`config.mk`:
```
export PLATFORM = ihp-sg13g2
export DESIGN_NAME = cordic_iter_core
export DESIGN_NICKNAME = d
export VERILOG_FILES = /design/src/rtl/cordic_iter_core.sv
export SDC_FILE = /design/constraint.sdc
export NUM_CORES = 1
export LEC_CHECK = 0
export BUFFER_PORTS_ARGS = -buffer_cell sg13g2_buf_2
export CAP_MARGIN = 5
export CORE_UTILIZATION = 40
export CTS_BUF_LIST = sg13g2_buf_2
export DETAILED_ROUTE_END_ITERATION = 10
export PLACE_DENSITY = 0.62
export SLEW_MARGIN = 20
export SYNTH_ARGS = -nofsm -noshare
export SYNTH_HDL_FRONTEND = slang
export SYNTH_SLANG_ARGS = --single-unit
```
`constraint.sdc`:
```
create_clock -name clk -period 5.9 [get_ports clk]
set_input_delay 0.295 -clock clk [delete_from_list [all_inputs] [get_ports clk]]
set_output_delay 0.295 -clock clk [all_outputs]
set_load 0.01 [all_outputs]
```
`src/rtl/cordic_iter_core.sv`:
```
// cordic_iter_core: iterative CORDIC engine (rotation / vectoring) with
// quadrant pre-rotation, arctan ROM and valid/ready handshakes on both sides.
// Optional feature macro: CORDIC_GAIN_COMP_EN adds a COMP state that scales
// x/y by 1/K so the results come out unity-gain (one extra cycle of latency).
module cordic_iter_core #(
    parameter int WIDTH = 16,
    parameter int ITER  = 12,
    localparam int CW   = $clog2(ITER + 1)
) (
    input  logic                    clk,
    input  logic                    rst_n,
    input  logic                    in_valid,
    output logic                    in_ready,
    input  logic                    mode,
    input  logic [WIDTH-1:0]        x_in,
    input  logic [WIDTH-1:0]        y_in,
    input  logic [WIDTH-1:0]        z_in,
    output logic                    out_valid,
    input  logic                    out_ready,
    output logic [WIDTH+1:0]        x_out,
    output logic [WIDTH+1:0]        y_out,
    output logic [WIDTH-1:0]        z_out,
    output logic                    busy
);

    localparam int XW = WIDTH + 2;
    localparam logic [WIDTH-1:0] QUARTER = {2'b01, {(WIDTH-2){1'b0}}};

    // atan(2^-i) in 16-bit binary angle units, rescaled to WIDTH on lookup
    localparam logic [15:0] ATAN_ROM [16] = '{
        16'd8192, 16'd4836, 16'd2555, 16'd1297, 16'd651, 16'd326, 16'd163, 16'd81,
        16'd41,   16'd20,   16'd10,   16'd5,    16'd3,   16'd1,   16'd1,   16'd0
    };

    typedef enum logic [1:0] {
        IDLE = 2'd0,
        RUN  = 2'd1,
        COMP = 2'd2,
        DONE = 2'd3
    } state_t;

    state_t                 stateQ, stateD;
    logic signed [XW-1:0]   xQ, xD, yQ, yD;
    logic [WIDTH-1:0]       zQ, zD;
    logic [CW-1:0]          cntQ, cntD;
    logic                   modeQ, modeD;

    logic                   accept;
    logic                   lastIter;
    logic                   dirPos;
    logic signed [XW-1:0]   xExt, yExt;
    logic signed [XW-1:0]   xShift, yShift;
    logic [WIDTH-1:0]       atanI;

    function automatic logic [WIDTH-1:0] atanLookup(input logic [CW-1:0] idx);
        logic [15:0] entry;
        entry = ATAN_ROM[4'(idx)];
        return WIDTH'(entry >> (16 - WIDTH));
    endfunction

    assign accept   = in_valid & in_ready;
    assign lastIter = (cntQ == CW'(ITER - 1));
    assign xExt     = {{2{x_in[WIDTH-1]}}, x_in};
    assign yExt     = {{2{y_in[WIDTH-1]}}, y_in};
    assign xShift   = xQ >>> cntQ;
    assign yShift   = yQ >>> cntQ;
    assign atanI    = atanLookup(cntQ);
    // rotation steers z toward 0, vectoring steers y toward 0
    assign dirPos   = modeQ ? yQ[XW-1] : ~zQ[WIDTH-1];

`ifdef CORDIC_GAIN_COMP_EN
    localparam logic signed [WIDTH:0] GAIN_K =
        (WIDTH+1)'(int'(0.6072529 * real'(64'd1 << WIDTH)));
    logic signed [XW+WIDTH:0] xProd, yProd;
    assign xProd = xQ * GAIN_K;
    assign yProd = yQ * GAIN_K;
`endif

    // State register with immediate asynchronous reset
    always_ff @(posedge clk or negedge rst_n) begin
        if (!rst_n) begin
            stateQ <= IDLE;
        end else begin
            stateQ <= stateD;
        end
    end

    // Next-state decode: accept, count micro-rotations, optionally compensate, hand off
    always_comb begin
        stateD = stateQ;
        case (stateQ)
            IDLE: if (accept) stateD = RUN;
            RUN: begin
                if (lastIter) begin
`ifdef CORDIC_GAIN_COMP_EN
                    stateD = COMP;
`else
                    stateD = DONE;
`endif
                end
            end
`ifdef CORDIC_GAIN_COMP_EN
            COMP: stateD = DONE;
`endif
            DONE: if (out_ready) stateD = IDLE;
            default: stateD = IDLE;
        endcase
    end

    // Handshake and status outputs are pure decodes of the state register
    always_comb begin
        in_ready  = (stateQ == IDLE);
        busy      = (stateQ != IDLE);
        out_valid = (stateQ == DONE);
    end

    // Datapath next values: pre-rotation on accept, one micro-rotation per RUN cycle
    always_comb begin
        xD    = xQ;
        yD    = yQ;
        zD    = zQ;
        cntD  = cntQ;
        modeD = modeQ;
        case (stateQ)
            IDLE: begin
                if (accept) begin
                    modeD = mode;
                    cntD  = '0;
                    xD    = xExt;
                    yD    = yExt;
                    zD    = z_in;
                    if (!mode) begin
                        if (z_in[WIDTH-1 -: 2] == 2'b01) begin
                            xD = -yExt;
                            yD = xExt;
                            zD = z_in - QUARTER;
                        end else if (z_in[WIDTH-1 -: 2] == 2'b10) begin
                            xD = yExt;
                            yD = -xExt;
                            zD = z_in + QUARTER;
                        end
                    end else if (xExt[XW-1]) begin
                        if (!yExt[XW-1]) begin
                            xD = yExt;
                            yD = -xExt;
                            zD = z_in + QUARTER;
                        end else begin
                            xD = -yExt;
                            yD = xExt;
                            zD = z_in - QUARTER;
                        end
                    end
                end
            end
            RUN: begin
                cntD = cntQ + CW'(1);
                if (dirPos) begin
                    xD = xQ - yShift;
                    yD = yQ + xShift;
                    zD = zQ - atanI;
                end else begin
                    xD = xQ + yShift;
                    yD = yQ - xShift;
                    zD = zQ + atanI;
                end
            end
`ifdef CORDIC_GAIN_COMP_EN
            COMP: begin
                xD = XW'(xProd >>> WIDTH);
                yD = XW'(yProd >>> WIDTH);
            end
`endif
            default: ;
        endcase
    end

    // Datapath registers; reset discards any in-flight operation
    always_ff @(posedge clk or negedge rst_n) begin
        if (!rst_n) begin
            xQ    <= '0;
            yQ    <= '0;
            zQ    <= '0;
            cntQ  <= '0;
            modeQ <= 1'b0;
        end else begin
            xQ    <= xD;
            yQ    <= yD;
            zQ    <= zD;
            cntQ  <= cntD;
            modeQ <= modeD;
        end
    end

    assign x_out = xQ;
    assign y_out = yQ;
    assign z_out = zQ;

endmodule
```
`ihp-sg13g2_excerpts/config.mk`:
```
# From ihp-sg13g2/config.mk (excerpt)
# The design's config.mk overrides what is set with ?=.
export DONT_USE_CELLS += \
sg13g2_lgcp_1 \
sg13g2_sighold \
sg13g2_slgcp_1 \
sg13g2_dfrbp_2
export CORE_MARGIN ?= 17.5
export PLACE_DENSITY ?= 0.65
export MIN_ROUTING_LAYER    ?= Metal2
export MAX_ROUTING_LAYER    ?= Metal5
```
`ihp-sg13g2_excerpts/tech.lef`:
```
# From ihp-sg13g2/lef/sg13g2_tech.lef (excerpt)
LAYER Metal1
  TYPE ROUTING ;
  DIRECTION HORIZONTAL ;
  PITCH 0.42 ;
  WIDTH 0.16 ;
END Metal1
LAYER Metal2
  TYPE ROUTING ;
  DIRECTION VERTICAL ;
  PITCH 0.48 ;
  WIDTH 0.20 ;
END Metal2
LAYER Metal3
  TYPE ROUTING ;
  DIRECTION HORIZONTAL ;
  PITCH 0.42 ;
  WIDTH 0.20 ;
END Metal3
LAYER Metal4
  TYPE ROUTING ;
  DIRECTION VERTICAL ;
  PITCH 0.48 ;
  WIDTH 0.20 ;
END Metal4
LAYER Metal5
  TYPE ROUTING ;
  DIRECTION HORIZONTAL ;
  PITCH 0.42 ;
  WIDTH 0.20 ;
END Metal5
# From ihp-sg13g2/lef/sg13g2_stdcell.lef (excerpt)
SITE CoreSite
  CLASS CORE ;
  SIZE 0.48 BY 3.78 ;
END CoreSite
```
`ihp-sg13g2_excerpts/setRC.tcl`:
```
# From ihp-sg13g2/setRC.tcl (excerpt)
# kohm/um and pF/um, for estimates until the routed wires are extracted.
set_layer_rc -layer Metal2 -resistance 2.53519E-03 -capacitance 1.69121E-04
set_layer_rc -layer Metal3 -resistance 1.54329E-03 -capacitance 1.82832E-04
set_layer_rc -layer Metal4 -resistance 6.31424E-04 -capacitance 1.66454E-04
set_layer_rc -layer Metal5 -resistance 6.84051E-04 -capacitance 8.57431E-05
set_wire_rc -signal -resistance 2.07259E-03 -capacitance 1.73072E-04
set_wire_rc -clock -resistance 2.48603E-03 -capacitance 1.44812E-04
```
`ihp-sg13g2_excerpts/cells.lib`:
```
/* Excerpt of the cell library that the flow read, with its values unchanged. It holds, for a
   selection of cell families, the type with the most instances after synthesis. It also covers part
   of the worst setup path after layout. Delay tables are given for some arcs of that path, cut to
   the rows and columns near its slews and loads. Where several tables fit an arc's edges, the
   slowest sets its delay; tables that set no delay on this path are left out. Everything else is
   left out. */
/* ihp-sg13g2/lib/sg13g2_stdcell_typ_1p20V_25C.lib */
library (sg13g2_stdcell_typ_1p20V_25C) {
  delay_model : table_lookup;
  capacitive_load_unit (1,pf);
  leakage_power_unit : "1pW";
  time_unit : "1ns";
  voltage_unit : "1V";
  nom_temperature : 25;
  nom_voltage : 1.2;
  operating_conditions (sg13g2_stdcell_typ_1p20V_25C) {
    process : 1;
    temperature : 25;
    voltage : 1.2;
  }
  lu_table_template (TIMING_DELAY_7x7ds1) {
    variable_1 : input_net_transition;
    variable_2 : total_output_net_capacitance;
  }
  cell (sg13g2_a21o_1) {
    area : 12.7008;
    pin (X) {
      direction : "output";
      function : "((A1*A2)+B1)";
      timing () {
        related_pin : "A2";
        timing_sense : positive_unate;
        timing_type : combinational;
        when : "!B1";
        cell_rise (TIMING_DELAY_7x7ds1) {
          index_1 ("0.0186, 0.0966, 0.174, 0.3294");
          index_2 ("0.001, 0.0234");
          values ( \
            "0.0846909, 0.155278", \
            "0.117911, 0.188922", \
            "0.142171, 0.214277", \
            "0.17877, 0.252846" \
          );
        }
      }
    }
    pin (A1) {
      direction : "input";
      capacitance : 0.00271758;
    }
    pin (A2) {
      direction : "input";
      capacitance : 0.00280734;
    }
    pin (B1) {
      direction : "input";
      capacitance : 0.00263163;
    }
  }
  cell (sg13g2_a21oi_1) {
    area : 9.072;
    cell_leakage_power : 114.477;
    pin (Y) {
      direction : "output";
      function : "!((A1*A2)+B1)";
    }
    pin (A1) {
      direction : "input";
      capacitance : 0.00301392;
    }
    pin (A2) {
      direction : "input";
      capacitance : 0.00304949;
    }
    pin (B1) {
      direction : "input";
      capacitance : 0.00287829;
    }
  }
  cell (sg13g2_dfrbpq_1) {
    area : 48.9888;
    pin (Q) {
      direction : "output";
      function : "IQ";
      timing () {
        related_pin : "CLK";
        timing_sense : non_unate;
        timing_type : rising_edge;
        cell_rise (TIMING_DELAY_7x7ds1) {
          index_1 ("0.0186, 0.0966");
          index_2 ("0.0234, 0.039, 0.0648");
          values ( \
            "0.221556, 0.264872, 0.336742", \
            "0.259702, 0.303134, 0.374646" \
          );
        }
      }
    }
    pin (CLK) {
      direction : "input";
      capacitance : 0.00276968;
    }
    pin (D) {
      direction : "input";
      capacitance : 0.00141962;
    }
    pin (RESET_B) {
      direction : "input";
      capacitance : 0.00508666;
    }
    ff (IQ,IQN) {
      clear : "RESET_B'";
      clocked_on : "CLK";
      next_state : "D";
    }
  }
  cell (sg13g2_nand4_1) {
    area : 10.8864;
    pin (Y) {
      direction : "output";
      function : "!(A*B*C*D)";
      timing () {
        related_pin : "A";
        timing_sense : negative_unate;
        timing_type : combinational;
        cell_rise (TIMING_DELAY_7x7ds1) {
          index_1 ("0.0966, 0.174");
          index_2 ("0.001, 0.0234");
          values ( \
            "0.0525253, 0.133998", \
            "0.0650716, 0.168484" \
          );
        }
      }
    }
    pin (A) {
      direction : "input";
      capacitance : 0.00287103;
    }
    pin (B) {
      direction : "input";
      capacitance : 0.00301034;
    }
    pin (C) {
      direction : "input";
      capacitance : 0.00302907;
    }
    pin (D) {
      direction : "input";
      capacitance : 0.00299934;
    }
  }
  cell (sg13g2_nor2_1) {
    area : 7.2576;
    cell_leakage_power : 82.9235;
    pin (Y) {
      direction : "output";
      function : "!(A+B)";
    }
    pin (A) {
      direction : "input";
      capacitance : 0.00304068;
    }
    pin (B) {
      direction : "input";
      capacitance : 0.00291906;
    }
  }
  cell (sg13g2_nor4_2) {
    area : 21.7728;
    pin (Y) {
      direction : "output";
      function : "!(A+B+C+D)";
      timing () {
        related_pin : "A";
        timing_sense : negative_unate;
        timing_type : combinational;
        cell_rise (TIMING_DELAY_7x7ds1) {
          index_1 ("0.0966, 0.174, 0.3294");
          index_2 ("0.001, 0.0468, 0.078");
          values ( \
            "0.13666, 0.41212, 0.597162", \
            "0.153314, 0.431654, 0.616906", \
            "0.175937, 0.465974, 0.651832" \
          );
        }
      }
    }
    pin (A) {
      direction : "input";
      capacitance : 0.00575888;
    }
    pin (B) {
      direction : "input";
      capacitance : 0.00571716;
    }
    pin (C) {
      direction : "input";
      capacitance : 0.00567206;
    }
    pin (D) {
      direction : "input";
      capacitance : 0.00553397;
    }
  }
  cell (sg13g2_o21ai_1) {
    area : 9.072;
    cell_leakage_power : 126.64;
    pin (Y) {
      direction : "output";
      function : "!((A1+A2)*B1)";
    }
    pin (A1) {
      direction : "input";
      capacitance : 0.00337155;
    }
    pin (A2) {
      direction : "input";
      capacitance : 0.0033406;
    }
    pin (B1) {
      direction : "input";
      capacitance : 0.00320963;
    }
  }
}
```
# Word-level counts from Yosys, hierarchy flattened
# Memory sizes are Yosys's and may differ from the RTL's.
# Index checks and enable logic that the tools add are counted.
# totals
register_bits	59
latchBits	0
ramBits	0
mem_bits_ro	256
memories	1
# op_classes
addsub	11
mul	0
div	0
magnitude_cmp	1
n_eq_ne	8
n_shift	2
mux	33
bitwise	3
n_reduce_logical	6
# mem_list
memory	words	word_bits	rd	rd_ports_with_merged_regs	write_ports	line	text
(name not given)	16	16	1	0	0	57	entry = ATAN_ROM[4'(idx)];
# ops
cell	n
two-way mux 18 bit	14
two-way mux 16 bit	9
case mux 18 bit (2 select lines)	2
adder 18 bit	2
negation 16 -> 18 bit	2
>>> shifter 18 x 4 -> 18 bit	2
subtractor 18 bit	2
case mux 16 bit (2 select lines)	1
adder 16 x 15 -> 16 bit (second input constant)	1
adder 16 bit	1
subtractor 16 x 15 -> 16 bit (second input constant)	1
subtractor 16 bit	1
case mux 4 bit (2 select lines)	1
two-way mux 2 bit	3
case mux 2 bit (3 select lines)	1
greater-or-equal comparator 5 bit (second input constant)	1
NOT 4 -> 5 bit	1
adder 4 x 1 -> 4 bit (second input constant)	1
equality test 2 x 1 -> 1 bit (second input constant)	2
equality test 2 bit (second input constant)	2
equality test 4 bit (second input constant)	1
two-way mux 4 bit	1
!= test 2 x 1 -> 1 bit (second input constant)	2
AND reduction 2 bit	2
other kinds (7)	8

# Logic depth before layout (Yosys ltp)
# depth
word_depth	7
mapped_depth	25

# Least setup slack after synthesis
# OpenSTA, ideal clock, no wires.
# synth_timing
path_type	flip-flop to flip-flop
startpoint	register cntQ[0]
endpoint	register yQ[17] (netlist: y_out[17])
setup_ps	120
arrival_time_ps	2904
t_required_ps	5780
setup_slack_ps	2876
stages_incl_launch_ff	26
cell_sequence	dfrbpq_1 -> buf_16 -> buf_16 -> buf_8 -> mux4_1 -> mux4_1 -> buf_2 -> or4_1 -> buf_1 -> mux2_1 -> and2_1 -> or4_2 -> buf_8 -> nand4_1 -> nand4_1 -> nand4_1 -> buf_4 -> nand4_1 -> nand4_1 -> a22oi_1 -> buf_2 -> nand4_1 -> nand4_1 -> xnor2_1 -> nor3_1 -> nand3b_1
# synth_between
elab_chain_len	4
# synth_rtl
item	line	text
start: declaration	45	logic [CW-1:0] cntQ, cntD;
start signal: assignment	189	cntQ <= cntD;
>>> shifter 18 x 4 -> 18 bit (*)	65	assign xShift = xQ >>> cntQ;
subtractor 18 bit or adder 18 bit (tied branches)	163, 159	
two-way mux 18 bit (*)	157	if (dirPos) begin
case mux 18 bit (2 select lines) (*)	124	case (stateQ)
end signal: assignment	187	yQ <= yD;
end: declaration	43	logic signed [XW-1:0] xQ, xD, yQ, yD;
# Mark *: on every way between the ends. The rest lies on a longest branch, timed or not.
# A chain may end at the register's enable or synchronous reset.

# Final worst setup path
# layout_timing
startpoint	register cntQ[0]
endpoint	register xQ[16] (netlist: x_out[16])
# layout_between
elab_chain_len	4
# layout_rtl
item	line	text
>>> shifter 18 x 4 -> 18 bit (*)	66	assign yShift = yQ >>> cntQ;
adder 18 bit or subtractor 18 bit (tied branches)	162, 158	
two-way mux 18 bit (*)	157	
case mux 18 bit (2 select lines) (*)	124	
end signal: assignment	180	xQ <= '0;
end signal: assignment	186	xQ <= xD;
end: declaration	43	
# Marked as above.

# Cells and area after synthesis, for the excerpt's cell types
# synth_cell_usage
lib_cell	n	area_um2
o21ai_1	224	2032.1
nor2_1	170	1233.8
a21oi_1	154	1397.1
dfrbpq_1	59	2890.3
nand4_1	27	293.9
a21o_1	19	241.3
nor4_2	9	196.0
types not in the excerpt (34)	1098	12636.8
total	1760	20921.3

# Cell delays on the worst setup path of the routed design
# With extracted wires. A load is pins plus wire; the timer also models wire resistance, so a delay can differ from the table's value at that load.
# layout_path_start
path_type	flip-flop to flip-flop
launch_clk_at_ns	0.3439
# layout_path_arcs
lib_cell	pins	edges	input_wire_delay_ns	input_transition_ns	fanout	load_cap_pF	cell_delay_ns
dfrbpq_1	CLK to Q	rise to rise	0.0000	0.0658	8	0.0463	0.3081
buf_1	A to X	rise to rise	0.0005	0.1921	7	0.0526	0.2555
buf_1	A to X	rise to rise	0.0008	0.2188	8	0.0614	0.2854
buf_1	A to X	rise to rise	0.0004	0.2540	6	0.0498	0.2607
mux4_1	S0 to X	rise to fall	0.0003	0.2080	2	0.0126	0.3095
nor2_1	B to Y	fall to rise	0.0002	0.0692	2	0.0076	0.0914
or3_1	C to X	rise to rise	0.0000	0.0930	1	0.0058	0.1053
a22oi_1	A2 to Y	rise to fall	0.0001	0.0375	6	0.0270	0.1671
nor4_2	C to Y	fall to rise	0.0003	0.1745	5	0.0278	0.2979
buf_1	A to X	rise to rise	0.0006	0.2881	8	0.0314	0.2163
a22oi_1	A1 to Y	rise to fall	0.0003	0.1347	1	0.0033	0.0977
or4_1	A to X	fall to fall	0.0000	0.0649	2	0.0096	0.2352
nand3b_1	C to Y	fall to rise	0.0001	0.0614	2	0.0106	0.0790
a21oi_1	A2 to Y	rise to fall	0.0001	0.0678	1	0.0038	0.0745
o21ai_1	A1 to Y	fall to rise	0.0000	0.0501	3	0.0153	0.1795
nand3_1	A to Y	rise to fall	0.0003	0.1802	2	0.0098	0.1522
nand4_1	A to Y	fall to rise	0.0001	0.1228	2	0.0116	0.0986
a21oi_2	A1 to Y	rise to fall	0.0002	0.0790	3	0.0156	0.0921
o21ai_1	A2 to Y	fall to rise	0.0003	0.0701	5	0.0169	0.1928
a221oi_1	A2 to Y	rise to fall	0.0002	0.1969	1	0.0085	0.1564
nor4_2	A to Y	fall to rise	0.0001	0.1342	2	0.0083	0.1888
a21o_1	A2 to X	rise to rise	0.0000	0.1315	1	0.0040	0.1385
a22oi_1	B1 to Y	rise to fall	0.0000	0.0377	1	0.0036	0.0566
# layout_path_end
arrival_time_ns	4.3879
t_required_ns	6.1290
setup_slack_ns	1.7412

==> impl_metrics.json <==
{
  "status": "complete, but fails checks",
  "violations": "fanout limit",
  "ys_seq_area_share_pct": 13.8,
  "crit_slowest_cell": "dfrbpq_1",
  "worst_ep_required_time_ps": 6130,
  "grt_overflow": 0,
  "clock_latency_ps": 360,
  "synth_area_leader_cell": "dfrbpq_1",
  "fin_crit_sh_pct": 70.5,
  "cts-root-buf": "buf_2",
  "crit_path_frequent_cell": "buf_1",
  "first_pass_iters": 6,
  "setup_viol": 0,
  "routed_wl_mm": 53.1,
  "ys_warn_count": 1,
  "cts_tree": "built",
  "syn_avg_cell_area_um2": 11.9,
  "clockBufferDepth": 2,
  "crit_path_max_incr_delay_ps": 310,
  "tns_ps": 0,
  "cp-start-kind": "flop",
  "grt_pass1_wl_mm": 82.1,
  "drt_iter0_markers": 846,
  "place_congestion": 0.517,
  "finalCriticalPeriod_ps": 4160,
  "die_w_um": 264,
  "track_usage_pct": 9.95,
  "synth_ff_type": "dfrbpq_1",
  "grt_pass1_vias": 12200,
  "max_freq_mhz": 240,
  "final_hold_viol_count": 0,
  "fp.dieH_um": 264,
  "path_clk_slew_ps": 70,
  "ys_types": 41,
  "arrival_ps": 4390,
  "synth.area.top_cells": "dfrbpq_1 14%, o21ai_1 9.7%, mux4_1 8.2%",
  "design.die.area_um2": 69500,
  "drv_fanout": 1,
  "ant_nets": 0,
  "grt_max_degree": 17,
  "grt_busiest_layer": "Metal2",
  "num_vias": 12400,
  "antenna_found_initial": 0,
  "core-area_um2": 51700,
  "cts.sink_count": 59,
  "fin_nets": 1868,
  "rsz0062_at_grt": "no",
  "clock_skew_ps": 17.9,
  "end_kind": "flop",
  "cts.hold.buffers_added": 0,
  "syn_inst": 1760,
  "maxSlewHeadroom_pct": 80.0,
  "wl_per_cell_um": 29.2,
  "htree_num_levels": 4,
  "crit_chain": "buf_1, buf_1, buf_1, mux4_1, nor2_1, or3_1, a22oi_1, nor4_2, buf_1, a22oi_1, or4_1, nand3b_1, a21oi_1, o21ai_1, nand3_1, nand4_1, a21oi_2, o21ai_1, a221oi_1, nor4_2, a21o_1, a22oi_1",
  "hp-class": "in2reg",
  "path_max_fanout": 8,
  "routed_via_density": 6.83,
  "n_antenna_cell": 0,
  "start_util_pct": 40.5,
  "use_metal2_pct": 23.5,
  "use_metal3_pct": 16.7,
  "tap_cells": 0,
  "syn-cell-area_um2": 20900,
  "boundaryPins": 108,
  "rows": 60,
  "ys_ff_latch": 59,
  "cts_resized": 0,
  "area_delta_synth_final_pct": -0.0519,
  "cap_violations": 0,
  "worst_slew_pin_slew_ps": 500,
  "fin_hold_ws_ps": 102,
  "slew_viol_final": 0,
  "layout-drive-gt1-share_pct": 8.53,
  "synth_top_area_share_pct": 13.8,
  "cts_buffers": 17,
  "portBuffers": 107,
  "crit_type": "reg2reg",
  "hpwlAfterDp_mm": 43.7,
  "drc_errors": 0,
  "syn_nets": 1813,
  "grt.metal4_usage_pct": 0.261,
  "postCtsSetupBuffers": 0
}
final cells by class:
| class | instances | area, um^2 |
|---|---|---|
| Clock buffer | 17 | 154 |
| Clock inverter | 5 | 27.2 |
| Fill cell | 3438 | 30800 |
| Inverter | 76 | 425 |
| Multi-Input combinational cell | 1370 | 15100 |
| Sequential cell | 59 | 2890 |
| Timing Repair Buffer | 291 | 2310 |
state kept, by name, indices dropped and copies added (netlist names):
register,cells
x_out,18
y_out,18
modeQ,1
z_out,16
stateQ,2
cntQ,4
stage by stage:
stage / utilization (%) / cells / instance area, um^2 / setup WS, ps
after floorplan: - / 1760 / 20900 / 2880
after global placement: 40.1 / 1796 / 20700 / 1940
after detailed placement: 40.1 / 1796 / 20700 / 1820
after CTS: 40.4 / 1818 / 20900 / 1800
after global routing: 40.4 / 1818 / 20900 / 1460
final: 40.4 / 1818 / 20900 / 1740
cells by family after synthesis:
kind of cell,Yosys count,synth area share [%]
and+or+nand+nor,667,28.4
AOI/OAI and AO/OA,483,22.4
buffers and inverters,331,14.0
xor gates and xnor gates,114,7.91
muxes,106,13.5
DFF,59,13.8
layer usage:
layer | vias to the layer above | wire length (um) | part of all wire [%]
Metal1 | 6270 | - | -
Metal3 | 373 | 24900 | 47
Metal4 | 7 | 2240 | 4.2
Metal2 | 5775 | 26000 | 49
Metal5 | - | 28 | 0.053
critical path: cells and delay by family, from the launching register on:
family	cells	cell delay [ps]
muxes	1	310
and+or+nand+nor	8	1260
buffers and inverters	4	1030
DFF	1	310
AOI/OAI and AO/OA	9	1160
cell usage in the layout (no fill, tap or decap), drive strengths merged:
cell type    n
buf        308
o21ai      224
nor2       173
a21oi      158
nand2      123
nand3       83
xnor2       81
inv         81
a22oi       62
mux2        61
dfrbpq      59
nor3        58
nor2b       52
mux4        45
nand2b      43
xor2        33
and2        29
nand4       27
a221oi      20
a21o        19
or2         18
nor4        16
and3        14
nand3b      12
or4          9
or3          5
and4         5
synth_stat cells (all sizes together), types with 20 or more instances:
master  number
nor2b       52
buf        255
mux4        45
a221oi      20
nand3       83
nand4       27
o21ai      224
a22oi       62
and2        29
mux2        61
xnor2       81
xor2        33
nand2b      43
dfrbpq      59
nand2      123
inv         76
nor3        58
a21oi      158
nor2       173
final timing paths:
check / from / end / slack (ps) / cells past startpoint
hold / removal: out_ready / stateQ[0] / 100 / 2
hold reg to reg: z_out[0] / z_out[0] / 320 / 2
max in group asynchronous: rst_n / x_out[4] / 4660 / 5
setup reg to reg: cntQ[0] / x_out[16] / 1740 / 22
min in group asynchronous: rst_n / z_out[1] / 190 / 1
setup / recovery: cntQ[0] / x_out[16] / 1740 / 22
Power is left out: the tool's default activity adds up to more than one toggle a clock period on the data nets, which glitch-free logic cannot reach.
